Note: the PDK is modified. The flow below ran on ASAP7 with modified .lib files, in which the cells' delays, pin capacitances and power were randomly rescaled. The results are therefore not those of the original ASAP7. The other PDK files (.lef, .gds, wire RC) are unchanged.

`src/rtl/cycle_terminator_pkg.sv`:
```
// Shared decode header for the bus cycle terminator: device and port-width
// decode values, DSACK encodings, default timing constants and FSM encoding.
package cycle_terminator_pkg;

  localparam int DEVICE_SELECTED_MAXPOS = 10;
  localparam int PORT_WIDTH_WIDTH       = 2;

  localparam logic [DEVICE_SELECTED_MAXPOS-1:0] DEVICE_NULL       = 10'h000;
  localparam logic [DEVICE_SELECTED_MAXPOS-1:0] DEVICE_ROM        = 10'h001;
  localparam logic [DEVICE_SELECTED_MAXPOS-1:0] DEVICE_SIMM       = 10'h002;
  localparam logic [DEVICE_SELECTED_MAXPOS-1:0] DEVICE_REGISTER8  = 10'h004;
  localparam logic [DEVICE_SELECTED_MAXPOS-1:0] DEVICE_REGISTER16 = 10'h008;
  localparam logic [DEVICE_SELECTED_MAXPOS-1:0] DEVICE_REGISTER32 = 10'h010;
  localparam logic [DEVICE_SELECTED_MAXPOS-1:0] DEVICE_QUART      = 10'h020;
  localparam logic [DEVICE_SELECTED_MAXPOS-1:0] DEVICE_SLOT1      = 10'h040;
  localparam logic [DEVICE_SELECTED_MAXPOS-1:0] DEVICE_SLOT2      = 10'h080;
  localparam logic [DEVICE_SELECTED_MAXPOS-1:0] DEVICE_IDE        = 10'h100;
  localparam logic [DEVICE_SELECTED_MAXPOS-1:0] DEVICE_ETH        = 10'h200;

  // Devices that end their own cycles through slot_ack
  localparam logic [DEVICE_SELECTED_MAXPOS-1:0] DEVICE_EXT_MASK =
    DEVICE_SLOT1 | DEVICE_SLOT2 | DEVICE_IDE | DEVICE_ETH;

  localparam logic [PORT_WIDTH_WIDTH-1:0] PORT_WIDTH_NULL = 2'b00;
  localparam logic [PORT_WIDTH_WIDTH-1:0] PORT_WIDTH_BYTE = 2'b01;
  localparam logic [PORT_WIDTH_WIDTH-1:0] PORT_WIDTH_WORD = 2'b10;
  localparam logic [PORT_WIDTH_WIDTH-1:0] PORT_WIDTH_LONG = 2'b11;

  localparam logic [1:0] DSACK_NONE = 2'b00;
  localparam logic [1:0] DSACK_BYTE = 2'b01;
  localparam logic [1:0] DSACK_WORD = 2'b10;
  localparam logic [1:0] DSACK_LONG = 2'b11;

  localparam int DEFAULT_TIMEOUT_CYCLES = 64;
  localparam int DEFAULT_WAIT_ROM       = 3;
  localparam int DEFAULT_WAIT_SIMM      = 1;

  typedef enum logic [2:0] {
    IDLE    = 3'd0,
    WAIT    = 3'd1,
    EXTWAIT = 3'd2,
    ACK     = 3'd3,
    ERR     = 3'd4
  } state_t;

  typedef enum logic [1:0] {
    CLASS_NULL  = 2'd0,
    CLASS_FIXED = 2'd1,
    CLASS_EXT   = 2'd2
  } dev_class_t;

  function automatic dev_class_t device_class(input logic [DEVICE_SELECTED_MAXPOS-1:0] dev);
    if (dev == DEVICE_NULL) return CLASS_NULL;
    if ((dev & DEVICE_EXT_MASK) != DEVICE_NULL) return CLASS_EXT;
    return CLASS_FIXED;
  endfunction

  function automatic logic [1:0] dsack_for(input logic [PORT_WIDTH_WIDTH-1:0] pw);
    case (pw)
      PORT_WIDTH_BYTE: return DSACK_BYTE;
      PORT_WIDTH_WORD: return DSACK_WORD;
      PORT_WIDTH_LONG: return DSACK_LONG;
      default:         return DSACK_NONE;
    endcase
  endfunction

endpackage

```
`src/rtl/cycle_terminator_watchdog.sv`:
```
// Bus watchdog: counts edges while run is high and flags the timeout edge.
module bus_watchdog #(
  parameter int TIMEOUT_CYCLES = 64
) (
  input  logic clock,
  input  logic reset_n,
  input  logic run,
  output logic expired
);

  localparam int CW = $clog2(TIMEOUT_CYCLES + 1);

  logic [CW-1:0] count;

  // Restarts from zero whenever run drops, so every new cycle begins fresh
  always_ff @(posedge clock) begin
    if (!reset_n || !run) begin
      count <= '0;
    end else if (!expired) begin
      count <= count + 1'b1;
    end
  end

  assign expired = run && (count == CW'(TIMEOUT_CYCLES - 1));

endmodule

```
`src/rtl/cycle_terminator.sv`:
```
// Bus cycle terminator: answers each address-strobe cycle with DSACK after the
// device's wait states or an external slot_ack, or with BERR on decode/timeout.
module cycle_terminator
  import cycle_terminator_pkg::*;
#(
  parameter int TIMEOUT_CYCLES = DEFAULT_TIMEOUT_CYCLES,
  parameter int WAIT_ROM       = DEFAULT_WAIT_ROM,
  parameter int WAIT_SIMM      = DEFAULT_WAIT_SIMM
) (
  input  logic                              clock,
  input  logic                              reset_n,
  input  logic                              as,
  input  logic                              function_normal_selected,
  input  logic [DEVICE_SELECTED_MAXPOS-1:0] device_selected,
  input  logic [PORT_WIDTH_WIDTH-1:0]       port_width,
  input  logic                              slot_ack,
  output logic [1:0]                        dsack,
  output logic                              berr
);

  state_t                      state, state_next;
  logic [7:0]                  wait_count, wait_count_next, wait_states;
  logic [PORT_WIDTH_WIDTH-1:0] pw_q, pw_next;
  logic                        no_term, no_term_next;
  logic                        terminate;
  logic                        run, expired;
  dev_class_t                  dev_class;

  assign dev_class = device_class(device_selected);
  assign run       = (state == WAIT) || (state == EXTWAIT);

  always_comb begin
    wait_states = 8'd0;
    if ((device_selected & DEVICE_ROM) != DEVICE_NULL) begin
      wait_states = 8'(WAIT_ROM);
    end else if ((device_selected & DEVICE_SIMM) != DEVICE_NULL) begin
      wait_states = 8'(WAIT_SIMM);
    end
  end

  bus_watchdog #(
    .TIMEOUT_CYCLES(TIMEOUT_CYCLES)
  ) u_watchdog (
    .clock   (clock),
    .reset_n (reset_n),
    .run     (run),
    .expired (expired)
  );

  // Non-normal cycles (FPU, interrupt acknowledge) park in EXTWAIT with
  // terminations masked so only the watchdog can end them.
  always_comb begin
    state_next      = state;
    wait_count_next = wait_count;
    pw_next         = pw_q;
    no_term_next    = no_term;
    terminate       = 1'b0;
    unique case (state)
      IDLE: begin
        if (as) begin
          pw_next         = port_width;
          no_term_next    = !function_normal_selected;
          wait_count_next = wait_states;
          if (!function_normal_selected) begin
            state_next = EXTWAIT;
          end else begin
            case (dev_class)
              CLASS_NULL: state_next = ERR;
              CLASS_EXT:  state_next = EXTWAIT;
              default:    state_next = WAIT;
            endcase
          end
        end
      end
      WAIT: begin
        if (!as) begin
          state_next = IDLE;
        end else if (wait_count == 8'd0) begin
          terminate = 1'b1;
        end else begin
          wait_count_next = wait_count - 8'd1;
        end
      end
      EXTWAIT: begin
        if (!as) begin
          state_next = IDLE;
        end else begin
          terminate = slot_ack && !no_term;
        end
      end
      ACK, ERR: begin
        if (!as) state_next = IDLE;
      end
      default: state_next = IDLE;
    endcase

    // Termination beats a simultaneous timeout
    if (run && as) begin
      if (terminate) begin
        state_next = (pw_q == PORT_WIDTH_NULL) ? ERR : ACK;
      end else if (expired) begin
        state_next = ERR;
      end
    end
  end

  always_ff @(posedge clock) begin
    if (!reset_n) begin
      state      <= IDLE;
      wait_count <= 8'd0;
      pw_q       <= PORT_WIDTH_NULL;
      no_term    <= 1'b0;
      dsack      <= DSACK_NONE;
      berr       <= 1'b0;
    end else begin
      state      <= state_next;
      wait_count <= wait_count_next;
      pw_q       <= pw_next;
      no_term    <= no_term_next;
      dsack      <= (state_next == ACK) ? dsack_for(pw_q) : DSACK_NONE;
      berr       <= (state_next == ERR);
    end
  end

endmodule

```
`config.mk`:
```
export PLATFORM = asap7
export DESIGN_NAME = cycle_terminator
export DESIGN_NICKNAME = d
export VERILOG_FILES = /design/src/rtl/cycle_terminator_pkg.sv /design/src/rtl/cycle_terminator_watchdog.sv /design/src/rtl/cycle_terminator.sv
export SDC_FILE = /design/constraint.sdc
export NUM_CORES = 1
export LEC_CHECK = 0
export ABC_AREA = 0
export BUFFER_PORTS_ARGS = -buffer_cell BUFx2_ASAP7_75t_R
export CAP_MARGIN = 40
export CORE_MARGIN = 1.5
export CORE_UTILIZATION = 31
export CORNER = WC
export CTS_CLUSTER_SIZE = 30
export DETAILED_ROUTE_END_ITERATION = 10
export GPL_TIMING_DRIVEN = 1
export PLACE_DENSITY = 0.47
export SYNTH_ARGS = -nofsm -noshare
export SYNTH_HDL_FRONTEND = slang
export SYNTH_SLANG_ARGS = --single-unit
export WC_NLDM_LIB_FILES = /design/modified/asap7sc7p5t_AO_RVT_SS_nldm_211120.lib /design/modified/asap7sc7p5t_INVBUF_RVT_SS_nldm_220122.lib /design/modified/asap7sc7p5t_OA_RVT_SS_nldm_211120.lib /design/modified/asap7sc7p5t_SIMPLE_RVT_SS_nldm_211120.lib /design/modified/asap7sc7p5t_SEQ_RVT_SS_nldm_220123.lib
```
`constraint.sdc`:
```
# times in ps, capacitances in fF
create_clock -name clock -period 895 [get_ports clock]
set_input_delay 134.25 -clock clock [delete_from_list [all_inputs] [get_ports clock]]
set_output_delay 134.25 -clock clock [all_outputs]
set_load 10 [all_outputs]
```
`asap7_excerpts/config.mk`:
```
# Some lines of asap7/config.mk
# A value set with ?= is a default, which the design's own settings replace.
export DONT_USE_CELLS          = *x1p*_ASAP7* *xp*_ASAP7*
export DONT_USE_CELLS          += SDF* ICG*
export IO_PLACER_H             ?= M4
export IO_PLACER_V             ?= M5
export MIN_ROUTING_LAYER       ?= M2
export MIN_CLK_ROUTING_LAYER   ?= M4
export MAX_ROUTING_LAYER       ?= M7
```
`asap7_excerpts/tech.lef`:
```
# Some lines of asap7/lef/asap7_tech_1x_201209.lef
LAYER M1
  TYPE ROUTING ;
  DIRECTION VERTICAL ;
  PITCH 0.036 ;
  WIDTH 0.018 ;
END M1
LAYER M2
  TYPE ROUTING ;
  DIRECTION HORIZONTAL ;
  WIDTH 0.018 ;
  PITCH 0.045 0.036 ;
END M2
LAYER M3
  TYPE ROUTING ;
  DIRECTION VERTICAL ;
  PITCH 0.036 ;
  WIDTH 0.018 ;
END M3
LAYER M4
  TYPE ROUTING ;
  DIRECTION HORIZONTAL ;
  PITCH 0.048 ;
  WIDTH 0.024 ;
END M4
LAYER M5
  TYPE ROUTING ;
  DIRECTION VERTICAL ;
  PITCH 0.048 ;
  WIDTH 0.024 ;
END M5
LAYER M6
  TYPE ROUTING ;
  DIRECTION HORIZONTAL ;
  PITCH 0.064 ;
  WIDTH 0.032 ;
END M6
LAYER M7
  TYPE ROUTING ;
  DIRECTION VERTICAL ;
  PITCH 0.064 ;
  WIDTH 0.032 ;
  TYPE ROUTING ;
  DIRECTION VERTICAL ;
END M7
# Some lines of asap7/lef/asap7sc7p5t_28_R_1x_220121a.lef
SITE asap7sc7p5t
  CLASS CORE ;
  SIZE 0.054 BY 0.270 ;
END asap7sc7p5t
```
`asap7_excerpts/setRC.tcl`:
```
# Some lines of asap7/setRC.tcl
# Resistance in kohm and capacitance in fF, per um of wire. Final timing uses extracted values instead.
set_layer_rc -layer M2 -resistance 4.62311E-02 -capacitance 1.84542E-01
set_layer_rc -layer M3 -resistance 3.63251E-02 -capacitance 1.53955E-01
set_layer_rc -layer M4 -resistance 2.03083E-02 -capacitance 1.89434E-01
set_layer_rc -layer M5 -resistance 1.93005E-02 -capacitance 1.71593E-01
set_layer_rc -layer M6 -resistance 1.18619E-02 -capacitance 1.76146E-01
set_layer_rc -layer M7 -resistance 1.25311E-02 -capacitance 1.47030E-01
set_wire_rc -signal -resistance 3.23151E-02 -capacitance 1.73323E-01
set_wire_rc -clock -resistance 5.13971E-02 -capacitance 1.44549E-01
```
`asap7_excerpts/modified/cells.lib`:
```
/* modified .lib (not the original values) */
/* An excerpt, not the whole library; the values are the modified ones that the flow read. Cells:
   for some kinds of gate, the type with the most instances after synthesis of the first run. It
   also covers part of the worst setup path after layout of the first run. Delay tables are given
   for some arcs of that path, cut to the rows and columns near its slews and loads. Of an arc's
   conditions, only those that set its delay on the path are kept. Further tables are examples, with
   their first few index points only. All files have the units and conditions of the first.
   Everything else is left out. */
/* /design/modified/asap7sc7p5t_AO_RVT_SS_nldm_211120.lib (modified) */
library (asap7sc7p5t_AO_RVT_SS_nldm_211120) {
  delay_model : table_lookup;
  capacitive_load_unit (1,ff);
  leakage_power_unit : "1pW";
  time_unit : "1ps";
  voltage_unit : "1V";
  nom_voltage : 0.63;
  lu_table_template (delay_template_7x7_x1) {
    variable_1 : input_net_transition;
    variable_2 : total_output_net_capacitance;
  }
  cell (AOI21x1_ASAP7_75t_R) {
    area : 0.11664;
    leakage_power () {
      value : 832.034;
    }
    pin (Y) {
      direction : output;
      function : "(!A1 * !B) + (!A2 * !B)";
      max_capacitance : 23.04;
      timing () {
        related_pin : "A1";
        timing_sense : negative_unate;
        timing_type : combinational;
        cell_rise (delay_template_7x7_x1) {
          index_1 ("5, 10");
          index_2 ("0.36, 0.72, 1.44");
          values ( \
            "14.2125, 17.1132, 22.6982", \
            "15.6154, 18.5372, 24.2031" \
          );
        }
      }
    }
    pin (A1) {
      direction : input;
      capacitance : 1.08092;
    }
    pin (A2) {
      direction : input;
      capacitance : 0.92962;
    }
    pin (B) {
      direction : input;
      capacitance : 1.11967;
    }
  }
}
/* /design/modified/asap7sc7p5t_INVBUF_RVT_SS_nldm_220122.lib (modified) */
library (asap7sc7p5t_INVBUF_RVT_SS_nldm_211120) {
  lu_table_template (delay_template_7x7_x1) {
    variable_1 : input_net_transition;
    variable_2 : total_output_net_capacitance;
  }
  cell (BUFx2_ASAP7_75t_R) {
    area : 0.0729;
    leakage_power () {
      value : 1584.16;
    }
    pin (Y) {
      direction : output;
      function : "A";
      max_capacitance : 92.16;
      timing () {
        related_pin : "A";
        timing_sense : positive_unate;
        timing_type : combinational;
        cell_rise (delay_template_7x7_x1) {
          index_1 ("5, 10");
          index_2 ("1.44, 2.88, 5.76");
          values ( \
            "30.0207, 36.5369, 48.4194", \
            "32.3542, 38.8995, 50.6598" \
          );
        }
      }
    }
    pin (A) {
      direction : input;
      capacitance : 0.633125;
    }
  }
  cell (INVx1_ASAP7_75t_R) {
    area : 0.04374;
    leakage_power () {
      value : 403.08;
    }
    pin (Y) {
      direction : output;
      function : "!A";
      max_capacitance : 46.08;
    }
    pin (A) {
      direction : input;
      capacitance : 0.746608;
    }
  }
  cell (INVx2_ASAP7_75t_R) {
    area : 0.05832;
    pin (Y) {
      direction : output;
      function : "!A";
      max_capacitance : 92.16;
      timing () {
        related_pin : "A";
        timing_sense : negative_unate;
        timing_type : combinational;
        cell_fall (delay_template_7x7_x1) {
          index_1 ("80, 160, 320");
          index_2 ("2.88, 5.76");
          values ( \
            "31.2309, 43.3065", \
            "42.288, 59.2652", \
            "57.5085, 81.2322" \
          );
        }
      }
    }
    pin (A) {
      direction : input;
      capacitance : 1.43107;
    }
  }
}
/* /design/modified/asap7sc7p5t_OA_RVT_SS_nldm_211120.lib (modified) */
library (asap7sc7p5t_OA_RVT_SS_nldm_211120) {
  lu_table_template (delay_template_7x7_x1) {
    variable_1 : input_net_transition;
    variable_2 : total_output_net_capacitance;
  }
  power_lut_template (power_template_7x7_x1) {
    variable_1 : input_transition_time;
    variable_2 : total_output_net_capacitance;
  }
  cell (OA21x2_ASAP7_75t_R) {
    area : 0.10206;
    leakage_power () {
      value : 1472.45;
    }
    pin (Y) {
      direction : output;
      function : "(A1 * B) + (A2 * B)";
      max_capacitance : 92.16;
      timing () {
        related_pin : "A1";
        timing_sense : positive_unate;
        timing_type : combinational;
        cell_rise (delay_template_7x7_x1) {
          index_1 ("5, 10, 20");
          index_2 ("1.44, 2.88, 5.76");
          values ( \
            "51.0334, 60.8392, 77.954", \
            "53.621, 63.4402, 80.5606", \
            "59.4554, 69.2278, 86.3612" \
          );
        }
      }
      internal_power () {
        related_pin : "B";
        when : "(!A1 * A2)";
        rise_power (power_template_7x7_x1) {
          index_1 ("5, 10, 20");
          index_2 ("1.44, 2.88");
          values ( \
            "0.169314, 0.176752", \
            "0.166945, 0.174121", \
            "0.162944, 0.169442" \
          );
        }
      }
    }
    pin (A1) {
      direction : input;
      capacitance : 0.477095;
    }
    pin (A2) {
      direction : input;
      capacitance : 0.504919;
    }
    pin (B) {
      direction : input;
      capacitance : 0.494395;
    }
  }
}
/* /design/modified/asap7sc7p5t_SIMPLE_RVT_SS_nldm_211120.lib (modified) */
library (asap7sc7p5t_SIMPLE_RVT_SS_nldm_211120) {
  lu_table_template (delay_template_7x7_x1) {
    variable_1 : input_net_transition;
    variable_2 : total_output_net_capacitance;
  }
  power_lut_template (power_template_7x7_x1) {
    variable_1 : input_transition_time;
    variable_2 : total_output_net_capacitance;
  }
  cell (AND3x1_ASAP7_75t_R) {
    area : 0.08748;
    leakage_power () {
      value : 1145.93;
    }
    pin (Y) {
      direction : output;
      function : "(A * B * C)";
      max_capacitance : 46.08;
      timing () {
        related_pin : "C";
        timing_sense : positive_unate;
        timing_type : combinational;
        cell_rise (delay_template_7x7_x1) {
          index_1 ("20, 40");
          index_2 ("0.72, 1.44, 2.88");
          values ( \
            "52.4418, 60.6599, 74.9994", \
            "57.7273, 65.9774, 80.2875" \
          );
        }
      }
      internal_power () {
        related_pin : "C";
        rise_power (power_template_7x7_x1) {
          index_1 ("5, 10");
          index_2 ("0.72, 1.44");
          values ( \
            "0.13408, 0.139062", \
            "0.13088, 0.135752" \
          );
        }
      }
    }
    pin (A) {
      direction : input;
      capacitance : 0.587075;
    }
    pin (B) {
      direction : input;
      capacitance : 0.546912;
    }
    pin (C) {
      direction : input;
      capacitance : 0.546067;
    }
  }
  cell (NAND2x1_ASAP7_75t_R) {
    area : 0.08748;
    leakage_power () {
      value : 520.149;
    }
    pin (Y) {
      direction : output;
      function : "(!A) + (!B)";
      max_capacitance : 46.08;
      timing () {
        related_pin : "A";
        timing_sense : negative_unate;
        timing_type : combinational;
        cell_rise (delay_template_7x7_x1) {
          index_1 ("5, 10, 20");
          index_2 ("0.72, 1.44, 2.88");
          values ( \
            "26.4184, 34.7952, 51.1961", \
            "29.3202, 37.769, 54.2379", \
            "35.5638, 43.9614, 60.4308" \
          );
        }
      }
    }
    pin (A) {
      direction : input;
      capacitance : 1.06363;
    }
    pin (B) {
      direction : input;
      capacitance : 1.06311;
    }
  }
  cell (NOR2x1_ASAP7_75t_R) {
    area : 0.08748;
    leakage_power () {
      value : 1027.92;
    }
    pin (Y) {
      direction : output;
      function : "(!A * !B)";
      max_capacitance : 46.08;
      timing () {
        related_pin : "A";
        timing_sense : negative_unate;
        timing_type : combinational;
        cell_rise (delay_template_7x7_x1) {
          index_1 ("5, 10");
          index_2 ("0.72, 1.44, 2.88");
          values ( \
            "17.5703, 23.4294, 35.0198", \
            "19.6268, 25.5294, 37.1674" \
          );
        }
      }
    }
    pin (A) {
      direction : input;
      capacitance : 1.07183;
    }
    pin (B) {
      direction : input;
      capacitance : 1.08945;
    }
  }
  cell (OR2x2_ASAP7_75t_R) {
    area : 0.08748;
    leakage_power () {
      value : 1012.42;
    }
    pin (Y) {
      direction : output;
      function : "(A) + (B)";
      max_capacitance : 92.16;
    }
    pin (A) {
      direction : input;
      capacitance : 0.463573;
    }
    pin (B) {
      direction : input;
      capacitance : 0.477085;
    }
  }
  cell (OR3x1_ASAP7_75t_R) {
    area : 0.08748;
    pin (Y) {
      direction : output;
      function : "(A) + (B) + (C)";
      max_capacitance : 46.08;
      timing () {
        related_pin : "A";
        timing_sense : positive_unate;
        timing_type : combinational;
        cell_fall (delay_template_7x7_x1) {
          index_1 ("20, 40, 80");
          index_2 ("2.88, 5.76");
          values ( \
            "77.4145, 98.1999", \
            "84.8042, 105.585", \
            "98.3169, 119.323" \
          );
        }
      }
    }
    pin (A) {
      direction : input;
      capacitance : 0.538195;
    }
    pin (B) {
      direction : input;
      capacitance : 0.500685;
    }
    pin (C) {
      direction : input;
      capacitance : 0.501196;
    }
  }
  cell (XOR2x2_ASAP7_75t_R) {
    area : 0.16038;
    leakage_power () {
      value : 2830.72;
    }
    pin (Y) {
      direction : output;
      function : "(A * !B) + (!A * B)";
      max_capacitance : 92.16;
      timing () {
        related_pin : "B";
        timing_sense : negative_unate;
        timing_type : combinational;
        when : "A";
        cell_rise (delay_template_7x7_x1) {
          index_1 ("10, 20, 40, 80");
          index_2 ("1.44, 2.88");
          values ( \
            "75.1403, 84.1672", \
            "80.4705, 89.5049", \
            "90.4993, 99.5088", \
            "105.455, 114.442" \
          );
        }
      }
    }
    pin (A) {
      direction : input;
      capacitance : 0.804892;
    }
    pin (B) {
      direction : input;
      capacitance : 0.856098;
    }
  }
}
/* /design/modified/asap7sc7p5t_SEQ_RVT_SS_nldm_220123.lib (modified) */
library (asap7sc7p5t_SEQ_RVT_SS_nldm_220123) {
  lu_table_template (delay_template_7x7) {
    variable_1 : input_net_transition;
    variable_2 : total_output_net_capacitance;
  }
  power_lut_template (passive_power_template_7x1) {
    variable_1 : input_transition_time;
  }
  cell (DFFHQNx1_ASAP7_75t_R) {
    area : 0.2916;
    leakage_power () {
      value : 1448.19;
    }
    pin (QN) {
      direction : output;
      function : "IQN";
      max_capacitance : 46.08;
      timing () {
        related_pin : "CLK";
        timing_sense : non_unate;
        timing_type : rising_edge;
        cell_rise (delay_template_7x7) {
          index_1 ("40, 80");
          index_2 ("2.88, 5.76, 11.52");
          values ( \
            "160.09, 193.447, 253.486", \
            "176.464, 209.824, 269.848" \
          );
        }
      }
    }
    pin (CLK) {
      direction : input;
      capacitance : 0.482369;
      internal_power () {
        when : "(!D * !QN)";
        fall_power (passive_power_template_7x1) {
          index_1 ("5, 10, 20");
          values ( \
            "0.401659, 0.399787, 0.396141" \
          );
        }
      }
    }
    pin (D) {
      direction : input;
      capacitance : 0.566704;
    }
    ff (IQN,IQNN) {
      clocked_on : "CLK";
      next_state : "!D";
    }
  }
}
```
The following results are with the modified .lib, not the original.
[The excerpt's cells in the synthesized netlist of the first run]
Cells by type
  DFFHQNx1: number 23, total area 6.707 µm²
  OA21x2: number 12, total area 1.225 µm²
  AND3x1: number 12, total area 1.050 µm²
  BUFx2: number 10, total area 0.729 µm²
  INVx1: number 9, total area 0.394 µm²
  AOI21x1: number 7, total area 0.816 µm²
  NAND2x1: number 7, total area 0.612 µm²
  OR2x2: number 5, total area 0.437 µm²
  NOR2x1: number 4, total area 0.350 µm²
  OR3x1: number 4, total area 0.350 µm²
  XOR2x2: number 3, total area 0.481 µm²
  INVx2: number 1, total area 0.058 µm²
  types not in the excerpt (27): number 48, total area 6.196 µm²
  total: number 145, total area 19.406 µm²

[Cell delays on the worst setup path of the routed design of the first run]
Extracted parasitics: loads include the wires, and delays are computed at the effective capacitance, not at the whole load.
Launch
  path kind: flip-flop to flip-flop
  clock arrival at the launching flip-flop: 93.8 ps
Arcs
  DFFHQNx1: pins CLK -> QN, edges rise -> rise, input wire delay 0.0 ps, slew at the input 78.5 ps, load capacitance 9.77 fF, cell delay 250.2 ps
  INVx2: pins A -> Y, edges rise -> fall, input wire delay 1.5 ps, slew at the input 250.0 ps, load capacitance 4.04 fF, cell delay 58.9 ps
  OR3x1: pins A -> Y, edges fall -> fall, input wire delay 0.6 ps, slew at the input 72.9 ps, load capacitance 4.95 fF, cell delay 110.5 ps
  OR4x1: pins B -> Y, edges fall -> fall, input wire delay 0.9 ps, slew at the input 85.6 ps, load capacitance 1.03 fF, cell delay 96.0 ps
  XOR2x2: pins B -> Y, edges fall -> rise, input wire delay 0.1 ps, slew at the input 35.9 ps, load capacitance 0.60 fF, cell delay 83.2 ps
  AND3x1: pins C -> Y, edges rise -> rise, input wire delay 0.0 ps, slew at the input 22.6 ps, load capacitance 0.74 fF, cell delay 53.3 ps
At the end point
  arrival: 749.2 ps
  required time: 960.5 ps
  slack: 211.3 ps

The following results are with the modified .lib, not the original.
==> impl_metrics.prom, run 1 <==
# TYPE chip_impl_metric gauge
chip_impl_metric{name="finish.net_count",unit=""} 174
chip_impl_metric{name="clockBufferDepth",unit=""} 2
chip_impl_metric{name="cts_hold_repair.buffers",unit=""} 0
chip_impl_info{name="worst_setup_end_kind",value="flip-flop"} 1
chip_impl_metric{name="final_period_minus_worst_setup_slack",unit="ps"} 684
chip_impl_metric{name="die_w",unit="um"} 10.9
chip_impl_info{name="timing.hold.worst.class",value="in -> reg"} 1
chip_impl_metric{name="fin_worst_skew",unit="ps"} 8.81
chip_impl_metric{name="power_density",unit="mW/mm^2"} 2460
chip_impl_info{name="synth_comb_area_leader",value="simple AND/OR/NAND/NOR gates"} 1
chip_impl_metric{name="clock-sinks",unit=""} 23
chip_impl_metric{name="synth_area",unit="um^2"} 19.4
chip_impl_metric{name="cellLeakagePower",unit="nW"} 158
chip_impl_metric{name="fin_util",unit=""} 0.365
chip_impl_info{name="timing.hold.worst.start",value="reset_n"} 1
chip_impl_metric{name="detail-route-antenna-nets",unit=""} 0
chip_impl_metric{name="synth_compound_area_frac",unit=""} 0.216
chip_impl_info{name="post_synth_main_area_contributors",value="DFFHQNx1_ASAP7_75t_R (35%), OA21x2_ASAP7_75t_R (6.3%), AND3x1_ASAP7_75t_R (5.4%), OA211x2_ASAP7_75t_R (5.4%), AOI21x1_ASAP7_75t_R (4.2%)"} 1
chip_impl_metric{name="dpl.cell_count",unit=""} 208
chip_impl_metric{name="grt.total_usage",unit=""} 0.0381
chip_impl_metric{name="route.detailed.drc",unit=""} 0
chip_impl_metric{name="synthDistinctLibCells",unit=""} 39
chip_impl_metric{name="regToRegSetupSlack",unit="ps"} 211
chip_impl_metric{name="clk_latency",unit="ps"} 94
chip_impl_metric{name="num_antenna_cells",unit=""} 0
chip_impl_metric{name="largest_net_degree_at_the_start_of_global_routing",unit=""} 16
chip_impl_metric{name="synth.net_count",unit=""} 162
chip_impl_info{name="run_status",value="finished, final reports clean"} 1
chip_impl_info{name="crit-reg2reg-launch",value="berr"} 1
chip_impl_metric{name="final-hold-violation-count",unit=""} 0
chip_impl_metric{name="worstMarginPinSlew",unit="ps"} 250
chip_impl_info{name="cts_tree",value="built"} 1
chip_impl_metric{name="synth.ff_latch_count",unit=""} 23
chip_impl_metric{name="routed_via_density",unit=""} 6.24
chip_impl_metric{name="yosys.area_share.simple",unit=""} 0.318
chip_impl_metric{name="htree_num_levels",unit=""} 1
chip_impl_metric{name="timing.critical_path.required",unit="ps"} 961
chip_impl_metric{name="post_cts_setup_inserts",unit=""} 0
chip_impl_metric{name="cp_max_fo",unit=""} 11
chip_impl_metric{name="dieHeight",unit="um"} 10.9
chip_impl_metric{name="synth_async_sr_flop_share",unit=""} 0
chip_impl_metric{name="fin_total_pwr",unit="mW"} 0.0536
chip_impl_metric{name="place.port_buffers",unit=""} 19
chip_impl_info{name="timing_worst_setup_path_type",value="reg -> reg"} 1
chip_impl_info{name="timing.hold.worst_endpoint",value="wait_count[6]"} 1
chip_impl_info{name="r2r_end",value="wait_count[6]"} 1
chip_impl_metric{name="finalNonFillerCells",unit=""} 212
chip_impl_info{name="dominantRegCellSynth",value="DFFHQNx1_ASAP7_75t_R"} 1
chip_impl_metric{name="floorplan.initialDensity",unit=""} 0.326
chip_impl_metric{name="synth_warnings",unit=""} 1
chip_impl_metric{name="post_route_cells_drive_above_1_share",unit=""} 0.455
chip_impl_info{name="synth.top_cells.by_count",value="DFFHQNx1_ASAP7_75t_R (23), AND3x1_ASAP7_75t_R (12), OA21x2_ASAP7_75t_R (12)"} 1
chip_impl_metric{name="layout_worst_path_cycle_share",unit=""} 0.764
chip_impl_metric{name="cells_on_worst_reg2reg_path",unit=""} 5
chip_impl_metric{name="synth_cells",unit=""} 145
chip_impl_metric{name="areaGrowthSynthToFinish",unit="%"} 12.1
chip_impl_metric{name="final.setup.tns",unit="ps"} 0
chip_impl_metric{name="route.vias.total",unit=""} 1323
chip_impl_metric{name="clk_pin_slew_worst_paths",unit="ps"} 79
chip_impl_metric{name="cts-resized-gates",unit=""} 0
chip_impl_metric{name="routabilityCongestion",unit=""} 0.527
chip_impl_metric{name="synth_adder_area_share",unit=""} 0
chip_impl_info{name="startpoint_type",value="flip-flop"} 1
chip_impl_metric{name="setup_viol",unit=""} 0
chip_impl_metric{name="slew_viol_final",unit=""} 0
chip_impl_metric{name="worst_ep_arrival_time",unit="ps"} 749
chip_impl_metric{name="drt_pass1_iterations",unit=""} 2
chip_impl_metric{name="avgSynthCellArea",unit="um^2"} 0.134
chip_impl_metric{name="yosys.area_share.xor_xnor",unit=""} 0.0331
chip_impl_metric{name="grt_pass1_wl",unit="um"} 600
chip_impl_metric{name="design.die.area",unit="um^2"} 119
chip_impl_metric{name="hpwlAfterDp",unit="um"} 272
chip_impl_metric{name="timing_limited_maximum_frequency",unit="MHz"} 1460
chip_impl_metric{name="power.ir.vdd_worst",unit="uV"} 758
chip_impl_metric{name="max_cap_violations",unit=""} 0
chip_impl_metric{name="synth_top_area_share",unit=""} 0.346
chip_impl_info{name="rsz0062_at_grt",value="no"} 1
chip_impl_metric{name="core_area",unit="um^2"} 59.6
chip_impl_metric{name="route.detailed.wl_per_inst",unit="um"} 1.69
chip_impl_metric{name="slew_headroom",unit=""} 0.219
chip_impl_metric{name="fill_cells",unit=""} 304
chip_impl_metric{name="first_iter_violations",unit=""} 21
chip_impl_metric{name="fp-row-count",unit=""} 28
chip_impl_info{name="clockRootBuffer",value="BUFx2_ASAP7_75t_R"} 1
chip_impl_metric{name="timing.hold.worst_path_depth",unit=""} 2
chip_impl_metric{name="io_pins",unit=""} 20
chip_impl_metric{name="yosysSeqAreaShare",unit=""} 0.346
chip_impl_metric{name="wirelength",unit="um"} 359
chip_impl_info{name="yosys.cell_count.top_type",value="DFFHQNx1_ASAP7_75t_R"} 1
chip_impl_metric{name="cts_made_buffers",unit=""} 3
chip_impl_metric{name="globalRouteOverflowTotal",unit=""} 0
chip_impl_info{name="post-synth-top-area-cell",value="DFFHQNx1_ASAP7_75t_R"} 1
chip_impl_metric{name="first_global_vias",unit=""} 1268
[state kept, by name, indices dropped and copies added (netlist names)]
register and flops:
wait_count 8, state 2, u_watchdog.count 7, dsack 2, berr 1, no_term 1
pw_q 2
[stage by stage]
stage | setup WS, ps | instance area, um^2 | hold slack [ps]
2_1_floorplan | 255 | 19.4 | 152
3_3_place_gp | 236 | 21.5 | 159
3_5_place_dp | 229 | 21.5 | 160
4_1_cts | 216 | 21.8 | 89.8
5_1_grt | 198 | 21.8 | 87.5
6_report | 211 | 21.8 | 94.4
[cell type report]
type                       count  area, um^2  share of cell area
tap                           56        1.63              0.0751
inverter                      12       0.744              0.0342
timing repair buffer          19        1.39              0.0637
sequential                    23        6.71               0.308
multi-input combinational     98        11.0               0.505
clock buffer                   4       0.292              0.0134
[layer usage]
layer,wire length (um),share of wire,global-route usage,up-vias
M1,-,-,-,542
M2,154,0.43,0.0823,711
M3,169,0.47,0.0734,52
M4,19,0.053,0.0150,18
M5,16,0.045,0.0151,0
M6,0,0,0,0
M7,0,0,0,-
[layout by cell type (no fill, tap or decap), drive strengths merged]
cell / instances
DFFHQN: 23
BUF: 23
AND3: 14
OA21: 12
INV: 12
OA211: 9
NAND2: 7
AOI21: 7
OR2: 7
AND4: 6
NOR2: 5
OR3: 4
OR4: 4
XOR2: 3
OR5: 3
OAI21: 3
AND2: 2
AO221: 2
AO21: 2
AND5: 2
NAND3: 2
AO32: 1
XNOR2: 1
AO33: 1
NOR3: 1
[report_power, final]
group,total (mW),internal (mW),leakage (nW),switching (mW)
sequential,0.0249,0.0229,27.6,0.00200
combinational,0.0155,0.00885,127,0.00651
clock,0.0132,0.00554,3.17,0.00768
[worst max path at each step]
stage                     startpoint       endpoint  cells past startpoint
after floorplan             state[1]           berr                      5
after global placement      state[1]           berr                      5
after detailed placement    state[1]           berr                      5
after CTS                       berr  wait_count[6]                      5
after global routing            berr  wait_count[6]                      5
final                           berr  wait_count[6]                      5
[critical path, cell delays in order (launching register included)]
cell                  delay [ps]
DFFHQNx1_ASAP7_75t_R         250
INVx2_ASAP7_75t_R             59
OR3x1_ASAP7_75t_R            110
OR4x1_ASAP7_75t_R             96
XOR2x2_ASAP7_75t_R            83
AND3x1_ASAP7_75t_R            53
[cell families after synthesis]
group                  after synthesis
AND/OR/NAND/NOR                     57
AO/OA/AOI/OAI                       37
buffers and inverters               24
flip-flops                          23
XOR/XNOR                             4
Note: power is estimated with default switching activity, not from simulation.
==> run 2: changes to the inputs <==
Clock period 895 ps to 694 ps, I/O delays scaled along.
The following results are with the modified .lib, not the original.
==> run 2 against run 1 <==
Effect of this change: first-iteration DRC count up 24%; worst hold slack worse by 32 ps; power up 30%; clock skew about the same; via count up 1.7%.
==> impl_metrics.prom, run 2 (synthesis results as in run 1) <==
# TYPE chip_impl_metric gauge
chip_impl_info{name="startpoint_type",value="flip-flop"} 1
chip_impl_metric{name="dr_wl_m3",unit="um"} 180
chip_impl_metric{name="wirelength_m2",unit="um"} 152
chip_impl_metric{name="relative_contribution_of_combinational_cells_to_total_power",unit=""} 0.305
chip_impl_metric{name="detail-route-antenna-nets",unit=""} 0
chip_impl_info{name="timing.hold.worst.class",value="in -> reg"} 1
chip_impl_info{name="critPathCapture",value="berr"} 1
chip_impl_metric{name="drt_pass1_iterations",unit=""} 2
chip_impl_info{name="worst_path_max_delay_cell",value="DFFHQNx1_ASAP7_75t_R"} 1
chip_impl_metric{name="cp_max_fo",unit=""} 8
chip_impl_info{name="clockRootBuffer",value="BUFx2_ASAP7_75t_R"} 1
chip_impl_metric{name="cts_made_buffers",unit=""} 3
chip_impl_metric{name="fill_cells",unit=""} 316
chip_impl_metric{name="die_w",unit="um"} 10.9
chip_impl_info{name="crit-reg2reg-launch",value="state[0]"} 1
chip_impl_metric{name="fin_total_pwr",unit="mW"} 0.0697
chip_impl_metric{name="power_switching_share",unit=""} 0.303
chip_impl_metric{name="largest_register_ffs",unit=""} 8
chip_impl_metric{name="routabilityCongestion",unit=""} 0.512
chip_impl_metric{name="final.setup.tns",unit="ps"} 0
chip_impl_info{name="largestRegisters",value="wait_count: 8 flops, u_watchdog.count: 7 flops"} 1
chip_impl_metric{name="cts-resized-gates",unit=""} 0
chip_impl_metric{name="core_area",unit="um^2"} 59.6
chip_impl_metric{name="cp.depth",unit=""} 5
chip_impl_metric{name="globalRouteOverflowTotal",unit=""} 0
chip_impl_metric{name="timing.critical_path.required",unit="ps"} 761
chip_impl_metric{name="power.internal",unit="mW"} 0.0484
chip_impl_metric{name="finish.net_count",unit=""} 179
chip_impl_metric{name="clk_latency",unit="ps"} 94
chip_impl_info{name="timing.hold.worst.start",value="reset_n"} 1
chip_impl_metric{name="largest_net_degree_at_the_start_of_global_routing",unit=""} 16
chip_impl_metric{name="floorplan.initialDensity",unit=""} 0.326
chip_impl_metric{name="critical_path.n_buffers_inverters",unit=""} 0
chip_impl_metric{name="dieHeight",unit="um"} 10.9
chip_impl_metric{name="route.detailed.wl_per_inst",unit="um"} 1.70
chip_impl_metric{name="grt_pass1_wl",unit="um"} 596
chip_impl_metric{name="routed_via_density",unit=""} 6.20
chip_impl_metric{name="worstMarginPinSlew",unit="ps"} 232
chip_impl_metric{name="clk_pin_slew_worst_paths",unit="ps"} 78
chip_impl_metric{name="layout_worst_path_cycle_share",unit=""} 0.945
chip_impl_metric{name="first_iter_violations",unit=""} 26
chip_impl_metric{name="timing_limited_maximum_frequency",unit="MHz"} 1520
chip_impl_metric{name="share_clk_of_total_power",unit=""} 0.246
chip_impl_info{name="worstSetupStartpoint",value="state[0]"} 1
chip_impl_metric{name="clockBufferDepth",unit=""} 2
chip_impl_metric{name="dr_wl_m4",unit="um"} 19
chip_impl_info{name="r2r_end",value="berr"} 1
chip_impl_metric{name="pwr-share-seq",unit=""} 0.450
chip_impl_info{name="run_status",value="finished, final reports clean"} 1
chip_impl_info{name="cpLargestDelayFamily",value="flip-flops"} 1
chip_impl_metric{name="fin_worst_skew",unit="ps"} 8.83
chip_impl_metric{name="route.vias.total",unit=""} 1346
chip_impl_metric{name="power_density",unit="mW/mm^2"} 3150
chip_impl_metric{name="clock-sinks",unit=""} 23
chip_impl_metric{name="grt.total_usage",unit=""} 0.0381
chip_impl_info{name="timing_worst_setup_path_type",value="reg -> reg"} 1
chip_impl_info{name="top_layer",value="M5"} 1
chip_impl_metric{name="num_antenna_cells",unit=""} 0
chip_impl_info{name="critical_path.cell_chain",value="XNOR2x2 > OR5x1 > OA21x2 > AOI21x1 > AND3x2"} 1
chip_impl_metric{name="htree_num_levels",unit=""} 1
chip_impl_metric{name="route.detailed.drc",unit=""} 0
chip_impl_metric{name="final-hold-violation-count",unit=""} 0
chip_impl_metric{name="power.ir.vdd_worst",unit="uV"} 643
chip_impl_metric{name="cts_hold_repair.buffers",unit=""} 0
chip_impl_metric{name="areaGrowthSynthToFinish",unit="%"} 14.0
chip_impl_metric{name="worst_ep_arrival_time",unit="ps"} 723
chip_impl_metric{name="cellLeakagePower",unit="nW"} 164
chip_impl_metric{name="final_period_minus_worst_setup_slack",unit="ps"} 656
chip_impl_info{name="regMostFlops",value="wait_count"} 1
chip_impl_metric{name="first_global_vias",unit=""} 1291
chip_impl_metric{name="post_cts_setup_inserts",unit=""} 0
chip_impl_metric{name="setup_viol",unit=""} 0
chip_impl_metric{name="design.die.area",unit="um^2"} 119
chip_impl_metric{name="post_route_cells_drive_above_1_share",unit=""} 0.472
chip_impl_metric{name="wirelength",unit="um"} 368
chip_impl_info{name="cts_tree",value="built"} 1
chip_impl_metric{name="max_cap_violations",unit=""} 0
chip_impl_metric{name="switchingPower",unit="mW"} 0.0211
chip_impl_metric{name="hpwlAfterDp",unit="um"} 284
chip_impl_metric{name="slew_headroom",unit=""} 0.276
chip_impl_metric{name="fp-row-count",unit=""} 28
chip_impl_info{name="rsz0062_at_grt",value="no"} 1
chip_impl_metric{name="slew_viol_final",unit=""} 0
chip_impl_metric{name="io_pins",unit=""} 20
chip_impl_metric{name="critical-path-max-stage-delay",unit="ps"} 207
chip_impl_info{name="worst_setup_end_kind",value="flip-flop"} 1
chip_impl_info{name="final_common_cell",value="BUFx2_ASAP7_75t_R"} 1
chip_impl_metric{name="place.port_buffers",unit=""} 19
chip_impl_info{name="commonest_cells_after_routing_fill_and_taps_aside",value="BUFx2_ASAP7_75t_R (28), DFFHQNx1_ASAP7_75t_R (23), AND3x1_ASAP7_75t_R (12), OA21x2_ASAP7_75t_R (12)"} 1
chip_impl_metric{name="regToRegSetupSlack",unit="ps"} 38
chip_impl_metric{name="cells_on_worst_reg2reg_path",unit=""} 5
-- run 2: changes by cell type in the layout (fill, tap and decap cells not counted), sizes merged --
cell	delta
BUF	+5
-- run 2: per-layer routing --
layer / track usage / vias to the layer above
M5: 0.0141 / 0
M6: 0 / 0
M2: 0.0802 / 723
M4: 0.0140 / 16
M3: 0.0767 / 54
M1: - / 553
M7: 0 / -
-- run 2: layout make-up --
cell class	instances	area, um^2	share of cell area
Multi-Input combinational cell	98	11.0	0.497
Sequential cell	23	6.71	0.303
Timing Repair Buffer	24	1.75	0.0791
Tap cell	56	1.63	0.0738
Inverter	12	0.744	0.0336
Clock buffer	4	0.292	0.0132
-- run 2: how the worst min path moves through the flow --
| stage | endpoint | cells after the start |
|---|---|---|
| 3_3_place_gp | dsack[0] | 1 |
| 2_1_floorplan | dsack[0] | 1 |
| 3_5_place_dp | dsack[0] | 1 |
| 4_1_cts | wait_count[5] | 2 |
| 5_1_grt | pw_q[0] | 2 |
| 6_report | wait_count[6] | 2 |
-- run 2: power by group through the flow --
stage | clock network [mW] | registers (mW) | logic [mW]
after floorplan | 0 | 0.0328 | 0.0182
after global placement | 0 | 0.0324 | 0.0211
after detailed placement | 0 | 0.0324 | 0.0212
after CTS | 0.0178 | 0.0314 | 0.0213
after global routing | 0.0186 | 0.0315 | 0.0222
final | 0.0171 | 0.0313 | 0.0212
-- run 2: per-stage QoR --
stage / hold slack [ps] / utilization / instances / setup WS, ps / instance area [um^2]
floorplan: 152 / - / 145 / 54.2 / 19.4
global placement: 159 / 0.366 / 213 / 68.9 / 21.8
detailed placement: 161 / 0.366 / 213 / 58.3 / 21.8
CTS: 58.5 / 0.371 / 217 / 39.5 / 22.1
global route: 57.8 / 0.371 / 217 / 21.4 / 22.1
finish: 62.2 / 0.371 / 217 / 38.0 / 22.1
==> run 3: changes to the inputs <==
Settings changed: CORE_UTILIZATION 31 to 35, PLACE_DENSITY 0.47 to 0.52.
The following results are with the modified .lib, not the original.
==> run 3 against run 2 <==
Effect of this change: sequential cell count unchanged; critical path depth unchanged; maximum frequency is 1.1% higher; core utilization up 3.8 points; largest cell class unchanged; largest power group unchanged.
==> impl_metrics.prom, run 3 (synthesis results as in run 1) <==
# TYPE chip_impl_metric gauge
chip_impl_info{name="run_status",value="finished, final reports clean"} 1
chip_impl_metric{name="route.detailed.wl_per_inst",unit="um"} 1.61
chip_impl_metric{name="die_w",unit="um"} 10.4
chip_impl_info{name="clockRootBuffer",value="BUFx2_ASAP7_75t_R"} 1
chip_impl_metric{name="power_density",unit="mW/mm^2"} 3150
chip_impl_metric{name="dr_wl_m3",unit="um"} 160
chip_impl_metric{name="drt_pass1_iterations",unit=""} 3
chip_impl_metric{name="max_cap_violations",unit=""} 0
chip_impl_metric{name="cp_max_fo",unit=""} 5
chip_impl_metric{name="post-route-worst-setup-slack",unit="ps"} 45.3
chip_impl_metric{name="wirelength",unit="um"} 347
chip_impl_metric{name="grt_pass1_wl",unit="um"} 584
chip_impl_metric{name="first_global_vias",unit=""} 1338
chip_impl_metric{name="setup_viol",unit=""} 0
chip_impl_metric{name="clk_pin_slew_worst_paths",unit="ps"} 79
chip_impl_info{name="final_common_cell",value="BUFx2_ASAP7_75t_R"} 1
chip_impl_metric{name="grt.total_usage",unit=""} 0.0400
chip_impl_metric{name="final-hold-violation-count",unit=""} 0
chip_impl_metric{name="num_antenna_cells",unit=""} 0
chip_impl_metric{name="dieHeight",unit="um"} 10.4
chip_impl_metric{name="layout.cell_area.non_filler",unit="um^2"} 22.1
chip_impl_metric{name="route.detailed.drc",unit=""} 0
chip_impl_metric{name="final.setup.tns",unit="ps"} 0
chip_impl_metric{name="fill_cells",unit=""} 285
chip_impl_metric{name="clockBufferDepth",unit=""} 2
chip_impl_metric{name="post_cts_setup_inserts",unit=""} 0
chip_impl_metric{name="globalRouteOverflowTotal",unit=""} 0
chip_impl_metric{name="cts-resized-gates",unit=""} 0
chip_impl_metric{name="layout_worst_path_cycle_share",unit=""} 0.935
chip_impl_metric{name="place.port_buffers",unit=""} 19
chip_impl_metric{name="largest_net_degree_at_the_start_of_global_routing",unit=""} 16
chip_impl_metric{name="dpl-instance-area",unit="um^2"} 21.8
chip_impl_info{name="cts_tree",value="built"} 1
chip_impl_info{name="commonest_cells_after_routing_fill_and_taps_aside",value="BUFx2_ASAP7_75t_R (28), DFFHQNx1_ASAP7_75t_R (23), AND3x1_ASAP7_75t_R (12), OA21x2_ASAP7_75t_R (12)"} 1
chip_impl_metric{name="dp_worst_setup_slack",unit="ps"} 59.1
chip_impl_metric{name="htree_num_levels",unit=""} 1
chip_impl_info{name="rsz0062_at_grt",value="no"} 1
chip_impl_metric{name="first_iter_violations",unit=""} 26
chip_impl_metric{name="dr_wl_m4",unit="um"} 22
chip_impl_info{name="timing_worst_setup_path_type",value="reg -> reg"} 1
chip_impl_metric{name="worstMarginPinSlew",unit="ps"} 233
chip_impl_metric{name="timing_limited_maximum_frequency",unit="MHz"} 1540
chip_impl_metric{name="timing.critical_path.required",unit="ps"} 760
chip_impl_metric{name="wirelength_m2",unit="um"} 144
chip_impl_metric{name="slew_viol_final",unit=""} 0
chip_impl_metric{name="final_period_minus_worst_setup_slack",unit="ps"} 649
chip_impl_metric{name="io_pins",unit=""} 20
chip_impl_metric{name="areaGrowthSynthToFinish",unit="%"} 13.7
chip_impl_metric{name="route.vias.total",unit=""} 1341
chip_impl_info{name="startpoint_type",value="flip-flop"} 1
chip_impl_metric{name="post_route_cells_drive_above_1_share",unit=""} 0.472
chip_impl_info{name="worst_setup_end_kind",value="flip-flop"} 1
chip_impl_metric{name="detail-route-antenna-nets",unit=""} 0
chip_impl_metric{name="cts_made_buffers",unit=""} 3
chip_impl_metric{name="cts_hold_repair.buffers",unit=""} 0
chip_impl_metric{name="clock-sinks",unit=""} 23
chip_impl_metric{name="design.die.area",unit="um^2"} 109
chip_impl_info{name="regMostFlops",value="wait_count"} 1
chip_impl_metric{name="routabilityCongestion",unit=""} 0.495
chip_impl_metric{name="fp-row-count",unit=""} 27
chip_impl_metric{name="floorplan.initialDensity",unit=""} 0.360
chip_impl_metric{name="worst_ep_arrival_time",unit="ps"} 715
chip_impl_metric{name="clk_latency",unit="ps"} 94
chip_impl_metric{name="core_area",unit="um^2"} 53.9
chip_impl_metric{name="hpwlAfterDp",unit="um"} 271
chip_impl_metric{name="fin_util",unit=""} 0.409
chip_impl_metric{name="fin_worst_skew",unit="ps"} 9.30
chip_impl_info{name="largestRegisters",value="wait_count: 8 flops, u_watchdog.count: 7 flops"} 1
chip_impl_metric{name="finish.net_count",unit=""} 179
chip_impl_metric{name="largest_register_ffs",unit=""} 8
chip_impl_info{name="timing.hold.worst.class",value="in -> reg"} 1
chip_impl_metric{name="routed_via_density",unit=""} 6.24
chip_impl_metric{name="power.ir.vdd_worst",unit="uV"} 619
chip_impl_metric{name="cellLeakagePower",unit="nW"} 164
chip_impl_metric{name="slew_headroom",unit=""} 0.272
-- run 3: cell counts in the layout (fill, tap and decap cells not counted) --
Identical to the previous run, type by type.
-- run 3: final timing paths --
kind / end / depth (start not counted) / slack [ps] / startpoint
max: berr / 5 / 45 / u_watchdog.count[3]
min: wait_count[5] / 2 / 59 / reset_n
min reg2reg: dsack[0] / 1 / 158 / pw_q[0]
max reg2reg: berr / 5 / 45 / u_watchdog.count[3]
-- run 3: report_power, final --
part	total [mW]	switching [mW]	internal [mW]	leakage (nW)
Sequential	0.0313	0.00174	0.0295	27.6
Clock	0.0170	0.00985	0.00714	3.17
Combinational	0.0212	0.00930	0.0117	133
Total	0.0694	0.0209	0.0484	164
-- run 3: cell type report --
type,instances,area [um^2],share of cell area
Multi-Input combinational cell,98,11.0,0.498
Clock buffer,4,0.292,0.0132
Timing Repair Buffer,24,1.75,0.0793
Inverter,12,0.744,0.0337
Sequential cell,23,6.71,0.304
Tap cell,54,1.57,0.0714
-- run 3: per-stage QoR --
stage / cells / power, mW / hold slack, ps
after floorplan: 145 / 0.0510 / 152
after global placement: 211 / 0.0535 / 158
after detailed placement: 211 / 0.0536 / 160
after CTS: 215 / 0.0702 / 55.2
after global routing: 215 / 0.0718 / 53.9
final: 215 / 0.0694 / 58.8
-- run 3: worst max-delay path: stages, from the launching register on --
cell and delay (ps):
DFFHQNx1_ASAP7_75t_R 168, OR5x1_ASAP7_75t_R 142, OR5x1_ASAP7_75t_R 137, OA21x2_ASAP7_75t_R 75
AOI21x1_ASAP7_75t_R 32, AND3x2_ASAP7_75t_R 66
-- run 3: metal layers --
metal	track usage	share of wire	vias to the layer above
M7	0	0	-
M6	0	0	0
M5	0.0177	0.052	0
M4	0.0142	0.063	18
M3	0.0758	0.46	57
M2	0.0873	0.41	714
M1	-	-	552
